**config.mk**
```make
export PLATFORM = ihp-sg13g2
export DESIGN_NAME = desc_row_reader_flat
export DESIGN_NICKNAME = d
export VERILOG_FILES = /design/src/rtl/desc_row_reader_pkg.sv /design/src/rtl/desc_row_reader_if.sv /design/src/rtl/desc_row_reader_fifo.sv /design/src/rtl/desc_row_reader.sv /design/src/flat_wrapper.sv
export SDC_FILE = /design/constraint.sdc
export NUM_CORES = 1
export LEC_CHECK = 0
export BUFFER_PORTS_ARGS = -buffer_cell sg13g2_buf_2
export CORE_MARGIN = 20
export CORE_UTILIZATION = 45
export DETAILED_ROUTE_END_ITERATION = 8
export GPL_TIMING_DRIVEN = 0
export PLACE_DENSITY = 0.6
export SLEW_MARGIN = 10
export SYNTH_ARGS = -nofsm -noshare
export SYNTH_HDL_FRONTEND = slang
export SYNTH_SLANG_ARGS = --single-unit
```
**constraint.sdc**
```tcl
create_clock -name aclk -period 2.4 [get_ports aclk]
set_clock_uncertainty 0.15 [all_clocks]
set_input_delay 0.48 -clock aclk [delete_from_list [all_inputs] [get_ports aclk]]
set_output_delay 0.48 -clock aclk [all_outputs]
set_load 0.02 [all_outputs]
```
**src/rtl/desc_row_reader_pkg.sv**
```systemverilog
// Shared types and default widths for the descriptor row reader.
// Structs below are sized for the default configuration.
package desc_row_pkg;

  localparam int N_CH_D   = 2;
  localparam int IDX_W_D  = 8;
  localparam int ROW_W_D  = 8;
  localparam int SIZE_W_D = 8;
  localparam int WORD_W_D = 16;
  localparam int WPR_D    = 16;
  localparam int DEPTH_D  = 32;

  function automatic int uw(input int n);
    return (n > 1) ? $clog2(n) : 1;
  endfunction

  localparam int USER_W_D = uw(N_CH_D);

  typedef enum logic [2:0] {
    IDLE,
    ACCEPT,
    WAIT_A,
    REQ_B,
    WAIT_B,
    UNLOAD
  } state_t;

  typedef struct packed {
    logic [SIZE_W_D-1:0] size;
    logic [ROW_W_D-1:0]  row;
  } desc_t;

  typedef struct packed {
    logic [USER_W_D-1:0] user;
    logic                last;
    logic [WORD_W_D-1:0] data;
  } fifo_ent_t;

endpackage

```
**src/rtl/desc_row_reader_if.sv**
```systemverilog
// Bundle of index inputs, packet output and both RAM read ports.
// master is the reader, slave is the surrounding system.
interface desc_row_reader_if
  import desc_row_pkg::*;
#(
  parameter int N_CH          = N_CH_D,
  parameter int IDX_W         = IDX_W_D,
  parameter int ROW_W         = ROW_W_D,
  parameter int SIZE_W        = SIZE_W_D,
  parameter int WORD_W        = WORD_W_D,
  parameter int WORDS_PER_ROW = WPR_D
);
  localparam int UW = uw(N_CH);

  logic [N_CH*IDX_W-1:0]           in_tdata;
  logic [N_CH-1:0]                 in_tvalid;
  logic [N_CH-1:0]                 in_tready;
  logic [WORD_W-1:0]               out_tdata;
  logic                            out_tvalid;
  logic                            out_tready;
  logic                            out_tlast;
  logic [UW-1:0]                   out_tuser;
  logic [IDX_W-1:0]                rd_a_addr;
  logic                            rd_a_read;
  logic [SIZE_W+ROW_W-1:0]         rd_a_data;
  logic                            rd_a_valid;
  logic [ROW_W-1:0]                rd_b_addr;
  logic                            rd_b_read;
  logic [WORD_W*WORDS_PER_ROW-1:0] rd_b_data;
  logic                            rd_b_valid;

  modport master (
    input  in_tdata, in_tvalid,
    output in_tready,
    output out_tdata, out_tvalid, out_tlast, out_tuser,
    input  out_tready,
    output rd_a_addr, rd_a_read,
    input  rd_a_data, rd_a_valid,
    output rd_b_addr, rd_b_read,
    input  rd_b_data, rd_b_valid
  );

  modport slave (
    output in_tdata, in_tvalid,
    input  in_tready,
    input  out_tdata, out_tvalid, out_tlast, out_tuser,
    output out_tready,
    input  rd_a_addr, rd_a_read,
    output rd_a_data, rd_a_valid,
    input  rd_b_addr, rd_b_read,
    output rd_b_data, rd_b_valid
  );

endinterface

```
**src/rtl/desc_row_reader_fifo.sv**
```systemverilog
// Synchronous FIFO with occupancy count, used for output credits.
// A push into a full FIFO is legal only together with a pop.
module sync_fifo #(
  parameter int  W     = 8,
  parameter int  DEPTH = 32,
  localparam int AW    = (DEPTH > 1) ? $clog2(DEPTH) : 1,
  localparam int CW    = $clog2(DEPTH) + 1
) (
  input  logic          clk,
  input  logic          rst,
  input  logic          push,
  input  logic [W-1:0]  din,
  input  logic          pop,
  output logic [W-1:0]  dout,
  output logic          empty,
  output logic [CW-1:0] count
);

  logic [W-1:0]  mem [DEPTH];
  logic [AW-1:0] wp, rp;
  logic          pop_ok, full;

  assign empty  = (count == '0);
  assign full   = (count == CW'(DEPTH));
  assign pop_ok = pop & ~empty;
  assign dout   = mem[rp];

  always_ff @(posedge clk) begin
    if (push)
      mem[wp] <= din;
  end

  always_ff @(posedge clk) begin
    if (rst) begin
      wp    <= '0;
      rp    <= '0;
      count <= '0;
    end else begin
      if (push)
        wp <= wp + AW'(1);
      if (pop_ok)
        rp <= rp + AW'(1);
      count <= count + CW'(push) - CW'(pop_ok);
    end
  end

  always_ff @(posedge clk) begin
    if (!rst)
      assert (!(push && full && !pop_ok))
        else $error("sync_fifo: push while full");
  end

endmodule

```
**src/rtl/desc_row_reader.sv**
```systemverilog
// Round-robin index reader: descriptor fetch from RAM A, row stream from RAM B.
// Row reads are credit-gated against output FIFO space.
module desc_row_reader
  import desc_row_pkg::*;
#(
  parameter int N_CH          = N_CH_D,
  parameter int IDX_W         = IDX_W_D,
  parameter int ROW_W         = ROW_W_D,
  parameter int SIZE_W        = SIZE_W_D,
  parameter int WORD_W        = WORD_W_D,
  parameter int WORDS_PER_ROW = WPR_D,
  parameter int FIFO_DEPTH    = DEPTH_D
) (
  input logic                aclk,
  input logic                areset,
  desc_row_reader_if.master  bus
);

  localparam int UW = uw(N_CH);
  localparam int NW = $clog2(WORDS_PER_ROW) + 1;
  localparam int WI = (WORDS_PER_ROW > 1) ? $clog2(WORDS_PER_ROW) : 1;
  localparam int CW = $clog2(FIFO_DEPTH) + 1;

  typedef struct packed {
    logic [SIZE_W-1:0] size;
    logic [ROW_W-1:0]  row;
  } desc_p_t;

  typedef struct packed {
    logic [UW-1:0]     user;
    logic              last;
    logic [WORD_W-1:0] data;
  } ent_p_t;

  state_t                          state;
  logic [UW-1:0]                   grant, rr_ptr, pick;
  logic                            any_req;
  logic [N_CH-1:0]                 in_rdy;
  logic                            a_rd, b_rd;
  logic [IDX_W-1:0]                a_addr;
  logic [ROW_W-1:0]                b_addr, row;
  logic [SIZE_W-1:0]               rem;
  logic [NW-1:0]                   n_c, n_q;
  logic [WI-1:0]                   w;
  logic [WORD_W*WORDS_PER_ROW-1:0] row_q;
  logic [CW-1:0]                   resv, cnt, free_c;
  logic                            push, pop, empty;
  logic                            credit_ok, row_done;
  desc_p_t                         dsc;
  ent_p_t                          ent_i, ent_o;

  // first requester at or after rr_ptr; descending scan keeps the nearest
  always_comb begin
    any_req = 1'b0;
    pick    = '0;
    for (int i = N_CH - 1; i >= 0; i--) begin
      if (bus.in_tvalid[(int'(rr_ptr) + i) % N_CH]) begin
        any_req = 1'b1;
        pick    = UW'((int'(rr_ptr) + i) % N_CH);
      end
    end
  end

  always_comb begin
    n_c = (int'(rem) >= WORDS_PER_ROW) ? NW'(WORDS_PER_ROW) : NW'(rem);
  end

  assign dsc       = desc_p_t'(bus.rd_a_data);
  assign free_c    = CW'(FIFO_DEPTH) - cnt - resv;
  assign credit_ok = (free_c >= CW'(n_c));
  assign row_done  = ((NW'(w) + NW'(1)) == n_q);
  assign push      = (state == UNLOAD);

  assign ent_i.user = grant;
  assign ent_i.last = (rem == SIZE_W'(1));
  assign ent_i.data = row_q[int'(w)*WORD_W +: WORD_W];

  always_ff @(posedge aclk) begin
    if (areset) begin
      state  <= IDLE;
      grant  <= '0;
      rr_ptr <= '0;
      in_rdy <= '0;
      a_rd   <= 1'b0;
      a_addr <= '0;
      b_rd   <= 1'b0;
      b_addr <= '0;
      row    <= '0;
      rem    <= '0;
      n_q    <= '0;
      w      <= '0;
      row_q  <= '0;
      resv   <= '0;
    end else begin
      in_rdy <= '0;
      a_rd   <= 1'b0;
      b_rd   <= 1'b0;
      if (push)
        resv <= resv - CW'(1);
      unique case (state)
        IDLE: begin
          if (any_req) begin
            grant  <= pick;
            in_rdy <= N_CH'(1) << pick;
            a_rd   <= 1'b1;
            a_addr <= bus.in_tdata[int'(pick)*IDX_W +: IDX_W];
            state  <= ACCEPT;
          end
        end
        ACCEPT: begin
          rr_ptr <= (int'(grant) == N_CH - 1) ? '0 : grant + UW'(1);
          state  <= WAIT_A;
        end
        WAIT_A: begin
          if (bus.rd_a_valid) begin
            rem   <= dsc.size;
            row   <= dsc.row;
            w     <= '0;
            state <= (dsc.size == '0) ? IDLE : REQ_B;
          end
        end
        REQ_B: begin
          if (credit_ok) begin
            b_rd   <= 1'b1;
            b_addr <= row;
            n_q    <= n_c;
            resv   <= resv + CW'(n_c);
            state  <= WAIT_B;
          end
        end
        WAIT_B: begin
          if (bus.rd_b_valid) begin
            row_q <= bus.rd_b_data;
            w     <= '0;
            state <= UNLOAD;
          end
        end
        UNLOAD: begin
          rem <= rem - SIZE_W'(1);
          w   <= w + WI'(1);
          if (row_done) begin
            w     <= '0;
            row   <= row + ROW_W'(1);
            state <= (rem == SIZE_W'(1)) ? IDLE : REQ_B;
          end
        end
        default: state <= IDLE;
      endcase
    end
  end

  sync_fifo #(
    .W     ($bits(ent_p_t)),
    .DEPTH (FIFO_DEPTH)
  ) u_fifo (
    .clk   (aclk),
    .rst   (areset),
    .push  (push),
    .din   (ent_i),
    .pop   (pop),
    .dout  (ent_o),
    .empty (empty),
    .count (cnt)
  );

  assign pop            = ~empty & bus.out_tready;
  assign bus.out_tvalid = ~empty;
  assign bus.out_tdata  = empty ? '0 : ent_o.data;
  assign bus.out_tlast  = empty ? 1'b0 : ent_o.last;
  assign bus.out_tuser  = empty ? '0 : ent_o.user;
  assign bus.in_tready  = in_rdy;
  assign bus.rd_a_read  = a_rd;
  assign bus.rd_a_addr  = a_addr;
  assign bus.rd_b_read  = b_rd;
  assign bus.rd_b_addr  = b_addr;

endmodule

```
**src/flat_wrapper.sv**
```systemverilog
// flat-port wrapper written by rule: the top's interface ports become plain ports
module desc_row_reader_flat import desc_row_pkg::*;
#(
  parameter int N_CH          = N_CH_D,
  parameter int IDX_W         = IDX_W_D,
  parameter int ROW_W         = ROW_W_D,
  parameter int SIZE_W        = SIZE_W_D,
  parameter int WORD_W        = WORD_W_D,
  parameter int WORDS_PER_ROW = WPR_D,
  parameter int FIFO_DEPTH    = DEPTH_D
)
  (aclk, areset, bus_in_tdata, bus_in_tvalid, bus_in_tready, bus_out_tdata, bus_out_tvalid, bus_out_tlast, bus_out_tuser, bus_out_tready, bus_rd_a_addr, bus_rd_a_read, bus_rd_a_data, bus_rd_a_valid, bus_rd_b_addr, bus_rd_b_read, bus_rd_b_data, bus_rd_b_valid);
  desc_row_reader_if #(.N_CH(N_CH), .IDX_W(IDX_W), .ROW_W(ROW_W), .SIZE_W(SIZE_W), .WORD_W(WORD_W), .WORDS_PER_ROW(WORDS_PER_ROW)) bus_i ();
  input logic aclk;
  input logic areset;
  input wire logic [$bits(bus_i.in_tdata)-1:0] bus_in_tdata;
  input wire logic [$bits(bus_i.in_tvalid)-1:0] bus_in_tvalid;
  output wire logic [$bits(bus_i.in_tready)-1:0] bus_in_tready;
  output wire logic [$bits(bus_i.out_tdata)-1:0] bus_out_tdata;
  output wire logic [$bits(bus_i.out_tvalid)-1:0] bus_out_tvalid;
  output wire logic [$bits(bus_i.out_tlast)-1:0] bus_out_tlast;
  output wire logic [$bits(bus_i.out_tuser)-1:0] bus_out_tuser;
  input wire logic [$bits(bus_i.out_tready)-1:0] bus_out_tready;
  output wire logic [$bits(bus_i.rd_a_addr)-1:0] bus_rd_a_addr;
  output wire logic [$bits(bus_i.rd_a_read)-1:0] bus_rd_a_read;
  input wire logic [$bits(bus_i.rd_a_data)-1:0] bus_rd_a_data;
  input wire logic [$bits(bus_i.rd_a_valid)-1:0] bus_rd_a_valid;
  output wire logic [$bits(bus_i.rd_b_addr)-1:0] bus_rd_b_addr;
  output wire logic [$bits(bus_i.rd_b_read)-1:0] bus_rd_b_read;
  input wire logic [$bits(bus_i.rd_b_data)-1:0] bus_rd_b_data;
  input wire logic [$bits(bus_i.rd_b_valid)-1:0] bus_rd_b_valid;
  assign bus_i.in_tdata = bus_in_tdata;
  assign bus_i.in_tvalid = bus_in_tvalid;
  assign bus_in_tready = bus_i.in_tready;
  assign bus_out_tdata = bus_i.out_tdata;
  assign bus_out_tvalid = bus_i.out_tvalid;
  assign bus_out_tlast = bus_i.out_tlast;
  assign bus_out_tuser = bus_i.out_tuser;
  assign bus_i.out_tready = bus_out_tready;
  assign bus_rd_a_addr = bus_i.rd_a_addr;
  assign bus_rd_a_read = bus_i.rd_a_read;
  assign bus_i.rd_a_data = bus_rd_a_data;
  assign bus_i.rd_a_valid = bus_rd_a_valid;
  assign bus_rd_b_addr = bus_i.rd_b_addr;
  assign bus_rd_b_read = bus_i.rd_b_read;
  assign bus_i.rd_b_data = bus_rd_b_data;
  assign bus_i.rd_b_valid = bus_rd_b_valid;
  desc_row_reader #(.N_CH(N_CH), .IDX_W(IDX_W), .ROW_W(ROW_W), .SIZE_W(SIZE_W), .WORD_W(WORD_W), .WORDS_PER_ROW(WORDS_PER_ROW), .FIFO_DEPTH(FIFO_DEPTH)) u_core (.aclk(aclk), .areset(areset), .bus(bus_i));
endmodule
```
==> flow_metrics.py, run 1 <==
metrics = {
    "clock_network": {
        "cts_tree": "done",
        "cts_sinks": 909,
        "cts_root_buf": "buf_16",
        "clk_pin_slew_worst_paths_ns": 0.02,
        "clockBufferDepth": 4,
        "clk_latency_ns": 0.41,
        "h-tree-depth": 5,
        "cts_buffers": 163,
        "hold_buffers": 0,
    },
    "yosys": {
        "ys_ff_latch": 909,
        "synth_simple_gate_area_frac": 0.0859,
        "synth_comb_area_leader": "multiplexers",
        "yosys.cell_types.count": 37,
        "synth-warning-count": 1,
        "ys.flop_type": "dfrbpq_1",
        "syn_inst": 3435,
        "syn_area_per_cell_um2": 23.3,
        "ys_seq_area_frac": 0.557,
        "synth_xor_area_frac": 0.00563,
        "synth.area.mux_share": 0.258,
        "syn_area_um2": 80000,
        "synth_compound_area_frac": 0.0460,
    },
    "timing": {
        "finalCritPeriodShare": 0.999,
        "relSlewSlack": 0.786,
        "fmax_mhz": 417,
        "hold_viol": 0,
        "setup_tns_ns": 0,
        "min_period_ns": 2.40,
        "hold_slack_ns": 0.0993,
        "worst_pin_slew_ns": 0.536,
        "fin_ws_ns": 0.00220,
        "setup_violations": 0,
        "rsz0062_at_grt": "true",
        "drv_fanout": 1,
        "drv_slew": 0,
    },
    "worst_setup_path": {
        "crit_path_frequent_cell": "buf_8",
        "worstPathCellList": "buf_8 -> buf_8 -> buf_8 -> buf_16 -> buf_4 -> mux4_1 -> mux4_1 -> nand2b_1 -> a21oi_2 -> buf_8",
        "worstPathMaxFanout": 8,
        "end_kind": "primary output",
        "critPathBufInv": 6,
        "cp_slowest_cell": "mux4_1",
        "arrival_ns": 1.77,
        "worst_ep_required_time_ns": 1.77,
        "path_delay_family": "buffers and inverters",
        "critPathLaunchType": "register",
        "slowest_delay_ns": 0.24,
        "path_class": "reg -> out",
    },
    "outcome": {
        "violations": "fanout limit",
        "outcome": "finished with violations",
    },
    "global_routing": {
        "antenna_found_initial": 1,
        "grt_overflow": 0,
        "grt_pass1_wl_um": 297000,
        "grt_usage": 0.127,
        "grt_max_degree": 17,
        "grt_pass1_vias": 33500,
    },
    "job": {
        "max_cap_viol_count": 0,
    },
    "finish": {
        "design_area_um2": 104000,
        "postLayoutCoreUtil": 0.592,
        "drive_gt1_frac": 0.193,
        "nets": 5491,
        "areaGrowthSynthToFinish_pct": 29.6,
        "antennaDiodeCount": 0,
        "finalNonFillerCells": 5209,
        "fillers": 8603,
    },
    "place": {
        "place_ws_ns": -0.879,
        "dp_hpwl_um": 172000,
        "io_buffer_count": 332,
        "routabilityCongestion": 0.572,
        "place_inst": 4977,
        "placed_area_um2": 91800,
    },
    "die": {
        "taps": 0,
        "io_pins": 334,
        "core_region_area_um2": 175000,
        "initial_core_util": 0.457,
        "die_area_um2": 213000,
        "rows": 110,
        "dieWidth_um": 462,
        "chipHeight_um": 462,
    },
    "power_and_ir_drop": {
        "p_total_mw": 43.4,
        "power_leakage_nw": 5230,
        "power_density_nw_per_um2": 419,
        "ir_drop_v": 0.0216,
    },
    "routing": {
        "dr_wl_metal4_um": 7630,
        "wl_metal3_um": 95500,
        "wl_per_cell_um": 41.2,
        "viasPerCell": 6.10,
        "drt_iter0_drc": 1981,
        "wirelength_metal2_um": 112000,
        "dr_total_vias": 31800,
        "drc": 0,
        "ant_nets": 0,
        "wl_um": 215000,
        "drt-pass1-iter-count": 5,
    },
    "min_path": {
        "min_path_type": "in -> reg",
    },
}
## registers in the layout (all words and copies together) (netlist names), 6 cells and up, named ones only
| signal | count |
|---|---|
| u_core.row_q | 256 |
| u_core.resv | 6 |
| u_core.u_fifo.mem | 576 |
| u_core.row | 8 |
| u_core.bus.rd_a_addr | 8 |
| u_core.bus.rd_b_addr | 8 |
| u_core.u_fifo.count | 6 |
| u_core.rem | 8 |
## final timing paths
path / start / slack [ns] / cells after the start / to
setup / recovery: register / 0.002 / 10 / bus_out_tdata[13]
hold / removal: bus_rd_b_data[186] / 0.1 / 3 / u_core.row_q[186]$_SDFFE_PP0P_
setup reg to reg: u_core.state[1]$_SDFFE_PP0P_ / 0.07 / 13 / u_core.u_fifo.mem[8][14]$_DFFE_PP_
hold reg to reg: u_core.u_fifo.mem[19][16]$_DFFE_PP_ / 0.14 / 2 / u_core.u_fifo.mem[19][16]$_DFFE_PP_
## layer usage
| layer | GRT usage | part of all wire |
|---|---|---|
| Metal3 | 0.205 | 0.44 |
| Metal2 | 0.309 | 0.52 |
| Metal4 | 0.00436 | 0.036 |
| Metal5 | 0 | 0.00017 |
## cell usage after synthesis (all sizes together) (6+ instances only)
cell | count | area (um^2)
dfrbpq | 909 | 44500
nand2 | 593 | 4340
mux2 | 592 | 10700
buf | 366 | 3670
a21oi | 312 | 2880
mux4 | 260 | 9910
nor2 | 105 | 777
o21ai | 41 | 372
nor3 | 37 | 357
nand2b | 31 | 281
and2 | 21 | 191
inv | 20 | 112
nor4 | 19 | 261
xnor2 | 19 | 276
a221oi | 18 | 261
or2 | 17 | 154
nand3 | 16 | 145
nor2b | 15 | 140
a22oi | 12 | 130
xor2 | 12 | 174
and3 | 7 | 88.9
or4 | 6 | 87.1
## report_power, final
group	internal [mW]	switching (mW)
logic	2.99	3.09
registers	21.3	0.202
clock network	10.8	5.07
total	35.1	8.36
## cells by family (layout without fill, tap and decap cells)
| family | after synthesis | after routing |
|---|---|---|
| muxes | 852 | 852 |
| AOI/OAI and AO/OA | 386 | 386 |
| and+or+nand+nor | 870 | 870 |
| other | 1 | 909 |
| DFF | 909 | 909 |
| xor gates and xnor gates | 31 | 31 |
| buffers and inverters | 386 | 1252 |
## repair_timing
| item | CTS | global route |
|---|---|---|
| resized for setup | 409 | 82 |
| setup buffers | 34 | 29 |
| setup endpoints to repair | 536 | 348 |
| pin swaps | 21 | 23 |
## final cells by class
class	instances	area, um^2	share of cell area
plain buffers	356	4320	0.0416
clock buffers	178	8050	0.0777
inverters	20	112	0.00109
multi-input cells	2139	31900	0.307
flip-flops and latches	909	44500	0.430
tie cells	909	6600	0.0636
repair buffers	698	8200	0.0791
## cells in the final DEF, fill, tap and decap left out, drive strengths merged, types with 16 or more instances in the layout
master and n:
buf 1232, tiehi 909, a221oi 18, nor3 37, mux2 592, inv 20, dfrbpq 909, mux4 260
and2 21, o21ai 41, a21oi 312, nand2 593, nand3 16, nand2b 31, nor4 19, or2 17
xnor2 19, nor2 105
## worst reg2reg max path, stage by stage (launching register included)
cell and delay, ns:
dfrbpq_1 0.17, buf_4 0.07, buf_1 0.14, nor2b_2 0.06, buf_2 0.11, nand2_2 0.15
buf_4 0.16, nor3_2 0.21, nand3_1 0.16, buf_4 0.13, buf_2 0.18, buf_4 0.15
buf_2 0.20, mux2_1 0.18
(Power assumes the default switching activity.)
==> run 2, diff against run 1 <==
Settings changed: CORE_UTILIZATION 45 to 55, PLACE_DENSITY 0.6 to 0.72.
==> flow_metrics.py, run 2 (synthesized netlist as in run 1, its figures left out) <==
metrics = {
    "outcome": {
        "outcome": "finished with violations",
        "violations": "fanout limit, setup timing",
    },
    "global_routing": {
        "grt_pass1_wl_um": 292000,
        "grt_pass1_vias": 33500,
        "grt_max_degree": 17,
        "grt_overflow": 0,
        "antenna_found_initial": 2,
        "grt_usage": 0.150,
    },
    "worst_setup_path": {
        "worstPathCellList": "buf_8 -> buf_8 -> buf_4 -> buf_8 -> mux4_1 -> mux4_1 -> nand2_1 -> a21oi_2 -> buf_8",
        "arrival_ns": 1.79,
        "end_kind": "primary output",
        "worst_ep_required_time_ns": 1.77,
        "critPathLaunchType": "register",
        "critPathBufInv": 5,
        "slowest_delay_ns": 0.22,
        "path_class": "reg -> out",
        "worstPathMaxFanout": 8,
        "crit_path_frequent_cell": "buf_8",
        "path_delay_family": "buffers and inverters",
        "cp_slowest_cell": "dfrbpq_2",
    },
    "clock_network": {
        "hold_buffers": 0,
        "clk_pin_slew_worst_paths_ns": 0.02,
        "clk_latency_ns": 0.40,
        "cts_buffers": 163,
        "cts_root_buf": "buf_16",
        "clockBufferDepth": 4,
        "cts_sinks": 909,
        "cts_tree": "done",
        "h-tree-depth": 5,
    },
    "timing": {
        "hold_viol": 0,
        "finalCritPeriodShare": 1.01,
        "hold_slack_ns": 0.101,
        "setup_violations": 1,
        "drv_fanout": 1,
        "fmax_mhz": 413,
        "min_period_ns": 2.42,
        "worst_pin_slew_ns": 0.470,
        "fin_ws_ns": -0.0206,
        "drv_slew": 0,
        "relSlewSlack": 0.813,
        "rsz0062_at_grt": "true",
    },
    "finish": {
        "antennaDiodeCount": 0,
        "nets": 5466,
        "areaGrowthSynthToFinish_pct": 28.8,
        "largest_reg_flops": 576,
        "postLayoutCoreUtil": 0.715,
        "top_regs": "u_core.u_fifo.mem: 576 flops, u_core.row_q: 256 flops",
        "design_area_um2": 103000,
        "final_common_cell": "tiehi",
        "drive_gt1_frac": 0.188,
        "top_register": "u_core.u_fifo.mem",
        "mostFrequentLayoutCells": "909 x tiehi, 905 x dfrbpq_1, 592 x mux2_1, 572 x nand2_1, 518 x buf_2",
        "fillers": 5911,
    },
    "routing": {
        "drt_iter0_drc": 2198,
        "drc": 0,
        "dr_total_vias": 32600,
        "wl_per_cell_um": 40.6,
        "wl_um": 211000,
        "drt-pass1-iter-count": 5,
        "viasPerCell": 6.28,
        "ant_nets": 0,
    },
    "power_and_ir_drop": {
        "power_leakage_nw": 3390,
        "ir_drop_v": 0.0425,
        "p_total_mw": 43.2,
        "power_density_nw_per_um2": 419,
    },
    "job": {
        "max_cap_viol_count": 0,
    },
    "die": {
        "chipHeight_um": 421,
        "die_area_um2": 178000,
        "core_region_area_um2": 144000,
        "taps": 0,
        "initial_core_util": 0.555,
        "io_pins": 334,
        "dieWidth_um": 421,
        "rows": 100,
    },
    "place": {
        "placed_area_um2": 91700,
        "place_ws_ns": -0.895,
        "dp_hpwl_um": 167000,
        "routabilityCongestion": 0.583,
        "io_buffer_count": 332,
    },
    "min_path": {
        "min_path_type": "in -> reg",
    },
}
[run 2: cell type report]
class | count | area (um^2) | share of cell area
Buffer | 360 | 4290 | 0.0416
Clock buffer | 178 | 8050 | 0.0782
Inverter | 20 | 112 | 0.00109
Multi-Input combinational cell | 2139 | 31800 | 0.309
Sequential cell | 909 | 44500 | 0.432
Tie cell | 909 | 6600 | 0.0640
Timing Repair Buffer | 669 | 7590 | 0.0736
[run 2: per-layer routing]
| layer | GRT usage | vias up | routed length (um) |
|---|---|---|---|
| Metal4 | 0.0141 | 18 | 11800 |
| Metal5 | 0 | - | 139 |
| Metal3 | 0.237 | 1131 | 91200 |
| Metal1 | - | 15800 | - |
| Metal2 | 0.363 | 15700 | 108000 |
[run 2: worst paths after layout]
| path | start | to | slack (ns) | cells after the start |
|---|---|---|---|---|
| hold reg to reg | u_core.u_fifo.mem[18][16]$_DFFE_PP_ | u_core.u_fifo.mem[18][16]$_DFFE_PP_ | 0.14 | 2 |
| hold / removal | bus_rd_b_data[194] | u_core.row_q[194]$_SDFFE_PP0P_ | 0.10 | 3 |
| setup / recovery | register | bus_out_tuser | -0.02 | 9 |
| setup reg to reg | u_core.w[0]$_SDFFE_PP0P_ | u_core.u_fifo.mem[6][3]$_DFFE_PP_ | 0.06 | 11 |
[run 2: power by group]
group	internal [mW]	switching, mW	total (mW)
Sequential	21.3	0.214	21.5
Clock	10.8	5.01	15.8
Combinational	2.80	3.05	5.85
Total	34.9	8.28	43.2
[run 2: worst reg2reg max path, stage by stage (launching register included)]
cell	delay [ns]
dfrbpq_1	0.17
buf_4	0.13
buf_4	0.14
buf_4	0.17
buf_4	0.15
buf_8	0.11
mux4_1	0.36
mux4_1	0.32
buf_2	0.14
buf_2	0.10
buf_2	0.14
mux2_1	0.15
[run 2: stage by stage]
stage | cells | setup TNS (ns)
floorplan | 4343 | 0
CTS | 5168 | -0.664
global placement | 4675 | -5.10
finish | 5184 | -0.0206
global route | 5184 | -2.06
detailed placement | 4974 | -179.07
[run 2: timing repair]
action / in CTS / in global routing
endpoints found under the setup margin: 496 / 368
setup buffers: 21 / 14
pin swaps: 20 / 12
resized for setup: 357 / 73
==> run 3, diff against run 2 <==
Settings changed: SETUP_SLACK_MARGIN set to 0.1.
==> flow_metrics.py, run 3 (synthesized netlist as in run 1, its figures left out) <==
metrics = {
    "outcome": {
        "outcome": "finished with violations",
        "violations": "fanout limit, setup timing",
    },
    "power_and_ir_drop": {
        "power_leakage_nw": 3380,
        "power_density_nw_per_um2": 420,
        "ir_drop_v": 0.0186,
    },
    "global_routing": {
        "grt_pass1_vias": 33400,
        "grt_overflow": 0,
        "grt_usage": 0.149,
        "grt_max_degree": 17,
        "antenna_found_initial": 2,
        "grt_pass1_wl_um": 291000,
    },
    "clock_network": {
        "cts_sinks": 909,
        "clk_pin_slew_worst_paths_ns": 0.02,
        "hold_buffers": 0,
        "cts_buffers": 163,
        "clockBufferDepth": 4,
        "clk_latency_ns": 0.40,
        "cts_root_buf": "buf_16",
        "h-tree-depth": 5,
        "cts_tree": "done",
    },
    "die": {
        "dieWidth_um": 421,
        "rows": 100,
        "chipHeight_um": 421,
        "core_region_area_um2": 144000,
        "taps": 0,
        "die_area_um2": 178000,
        "io_pins": 334,
        "initial_core_util": 0.555,
    },
    "worst_setup_path": {
        "slowest_delay_ns": 0.26,
        "critPathLaunchType": "register",
        "worst_ep_required_time_ns": 1.77,
        "cp_slowest_cell": "mux4_1",
        "worstPathMaxFanout": 8,
        "end_kind": "primary output",
        "arrival_ns": 1.79,
        "path_class": "reg -> out",
        "worstPathCellList": "buf_8 -> buf_16 -> buf_2 -> buf_16 -> mux4_1 -> mux4_1 -> nand2_1 -> a21oi_2 -> buf_8",
    },
    "finish": {
        "nets": 5480,
        "design_area_um2": 104000,
        "finalNonFillerCells": 5198,
        "top_register": "u_core.u_fifo.mem",
        "top_regs": "u_core.u_fifo.mem: 576 flops, u_core.row_q: 256 flops",
        "antennaDiodeCount": 0,
        "drive_gt1_frac": 0.193,
        "areaGrowthSynthToFinish_pct": 29.5,
        "fillers": 5842,
        "final_common_cell": "tiehi",
        "postLayoutCoreUtil": 0.719,
        "mostFrequentLayoutCells": "909 x tiehi, 905 x dfrbpq_1, 592 x mux2_1, 574 x nand2_1, 504 x buf_2",
        "largest_reg_flops": 576,
    },
    "timing": {
        "worst_pin_slew_ns": 0.466,
        "fin_ws_ns": -0.0201,
        "hold_viol": 0,
        "min_period_ns": 2.42,
        "drv_fanout": 1,
        "relSlewSlack": 0.814,
        "drv_slew": 0,
        "setup_violations": 2,
        "setup_tns_ns": -0.0379,
        "fmax_mhz": 413,
        "rsz0062_at_grt": "true",
        "finalCritPeriodShare": 1.01,
    },
    "routing": {
        "wl_per_cell_um": 40.4,
        "drt-pass1-iter-count": 7,
        "drt_iter0_drc": 2145,
        "ant_nets": 0,
        "dr_total_vias": 32700,
        "viasPerCell": 6.29,
        "wl_um": 210000,
        "drc": 0,
    },
    "place": {
        "io_buffer_count": 332,
        "placed_area_um2": 91700,
        "routabilityCongestion": 0.583,
        "place_inst": 4974,
        "dp_hpwl_um": 167000,
    },
    "min_path": {
        "min_path_type": "in -> reg",
    },
    "job": {
        "max_cap_viol_count": 0,
    },
}
run 3: area by class of cell:
cell class | instances | area, um^2 | area share
Sequential cell | 909 | 44500 | 0.430
Multi-Input combinational cell | 2139 | 31800 | 0.307
Clock buffer | 178 | 8050 | 0.0778
Timing Repair Buffer | 677 | 7910 | 0.0763
Tie cell | 909 | 6600 | 0.0637
Buffer | 366 | 4510 | 0.0436
Inverter | 20 | 114 | 0.00110
run 3: critical path, delay by kind of cell (launching register included):
| family | cells | cell delay (ns) |
|---|---|---|
| and+or+nand+nor | 1 | 0.07 |
| buffers and inverters | 5 | 0.54 |
| AOI/OAI and AO/OA | 1 | 0.16 |
| muxes | 2 | 0.44 |
| DFF | 1 | 0.18 |
run 3: what timing repair did:
action	CTS	global route
setup buffers	22	20
cloned	0	0
pin swaps	15	18
gates resized for setup	410	98
setup endpoints to repair	564	424
run 3: metal layers:
metal | routed length (um) | global-route usage | vias to the layer above
Metal5 | 170 | 0 | -
Metal4 | 11200 | 0.0116 | 20
Metal3 | 91000 | 0.236 | 1154
Metal2 | 108000 | 0.363 | 15700
Metal1 | - | - | 15800
run 3: worst paths after layout:
kind / end / slack (ns) / depth (start not counted) / startpoint
worst max-delay path: bus_out_tdata[15] / -0.02 / 9 / register
worst min-delay path: u_core.row_q[233]$_SDFFE_PP0P_ / 0.10 / 3 / bus_rd_b_data[233]
worst max register to register: u_core.u_fifo.mem[21][15]$_DFFE_PP_ / 0.17 / 11 / u_core.w[1]$_SDFFE_PP0P_
worst min register to register: u_core.u_fifo.mem[17][16]$_DFFE_PP_ / 0.13 / 2 / u_core.u_fifo.mem[17][16]$_DFFE_PP_
run 3: per-stage QoR:
stage,setup slack (ns),power (mW),hold slack [ns]
after floorplan,0.450,25.1,0.112
after global placement,-0.372,26.5,0.122
after detailed placement,-0.895,27.0,0.127
after CTS,-0.0651,43.2,0.0202
after global routing,-0.138,44.3,0.00143
final,-0.0201,43.5,0.100
run 3: where the power goes:
part	total [mW]	switching, mW	internal (mW)
logic	6.14	3.09	3.05
registers	21.5	0.206	21.3
clock network	15.8	5.02	10.8
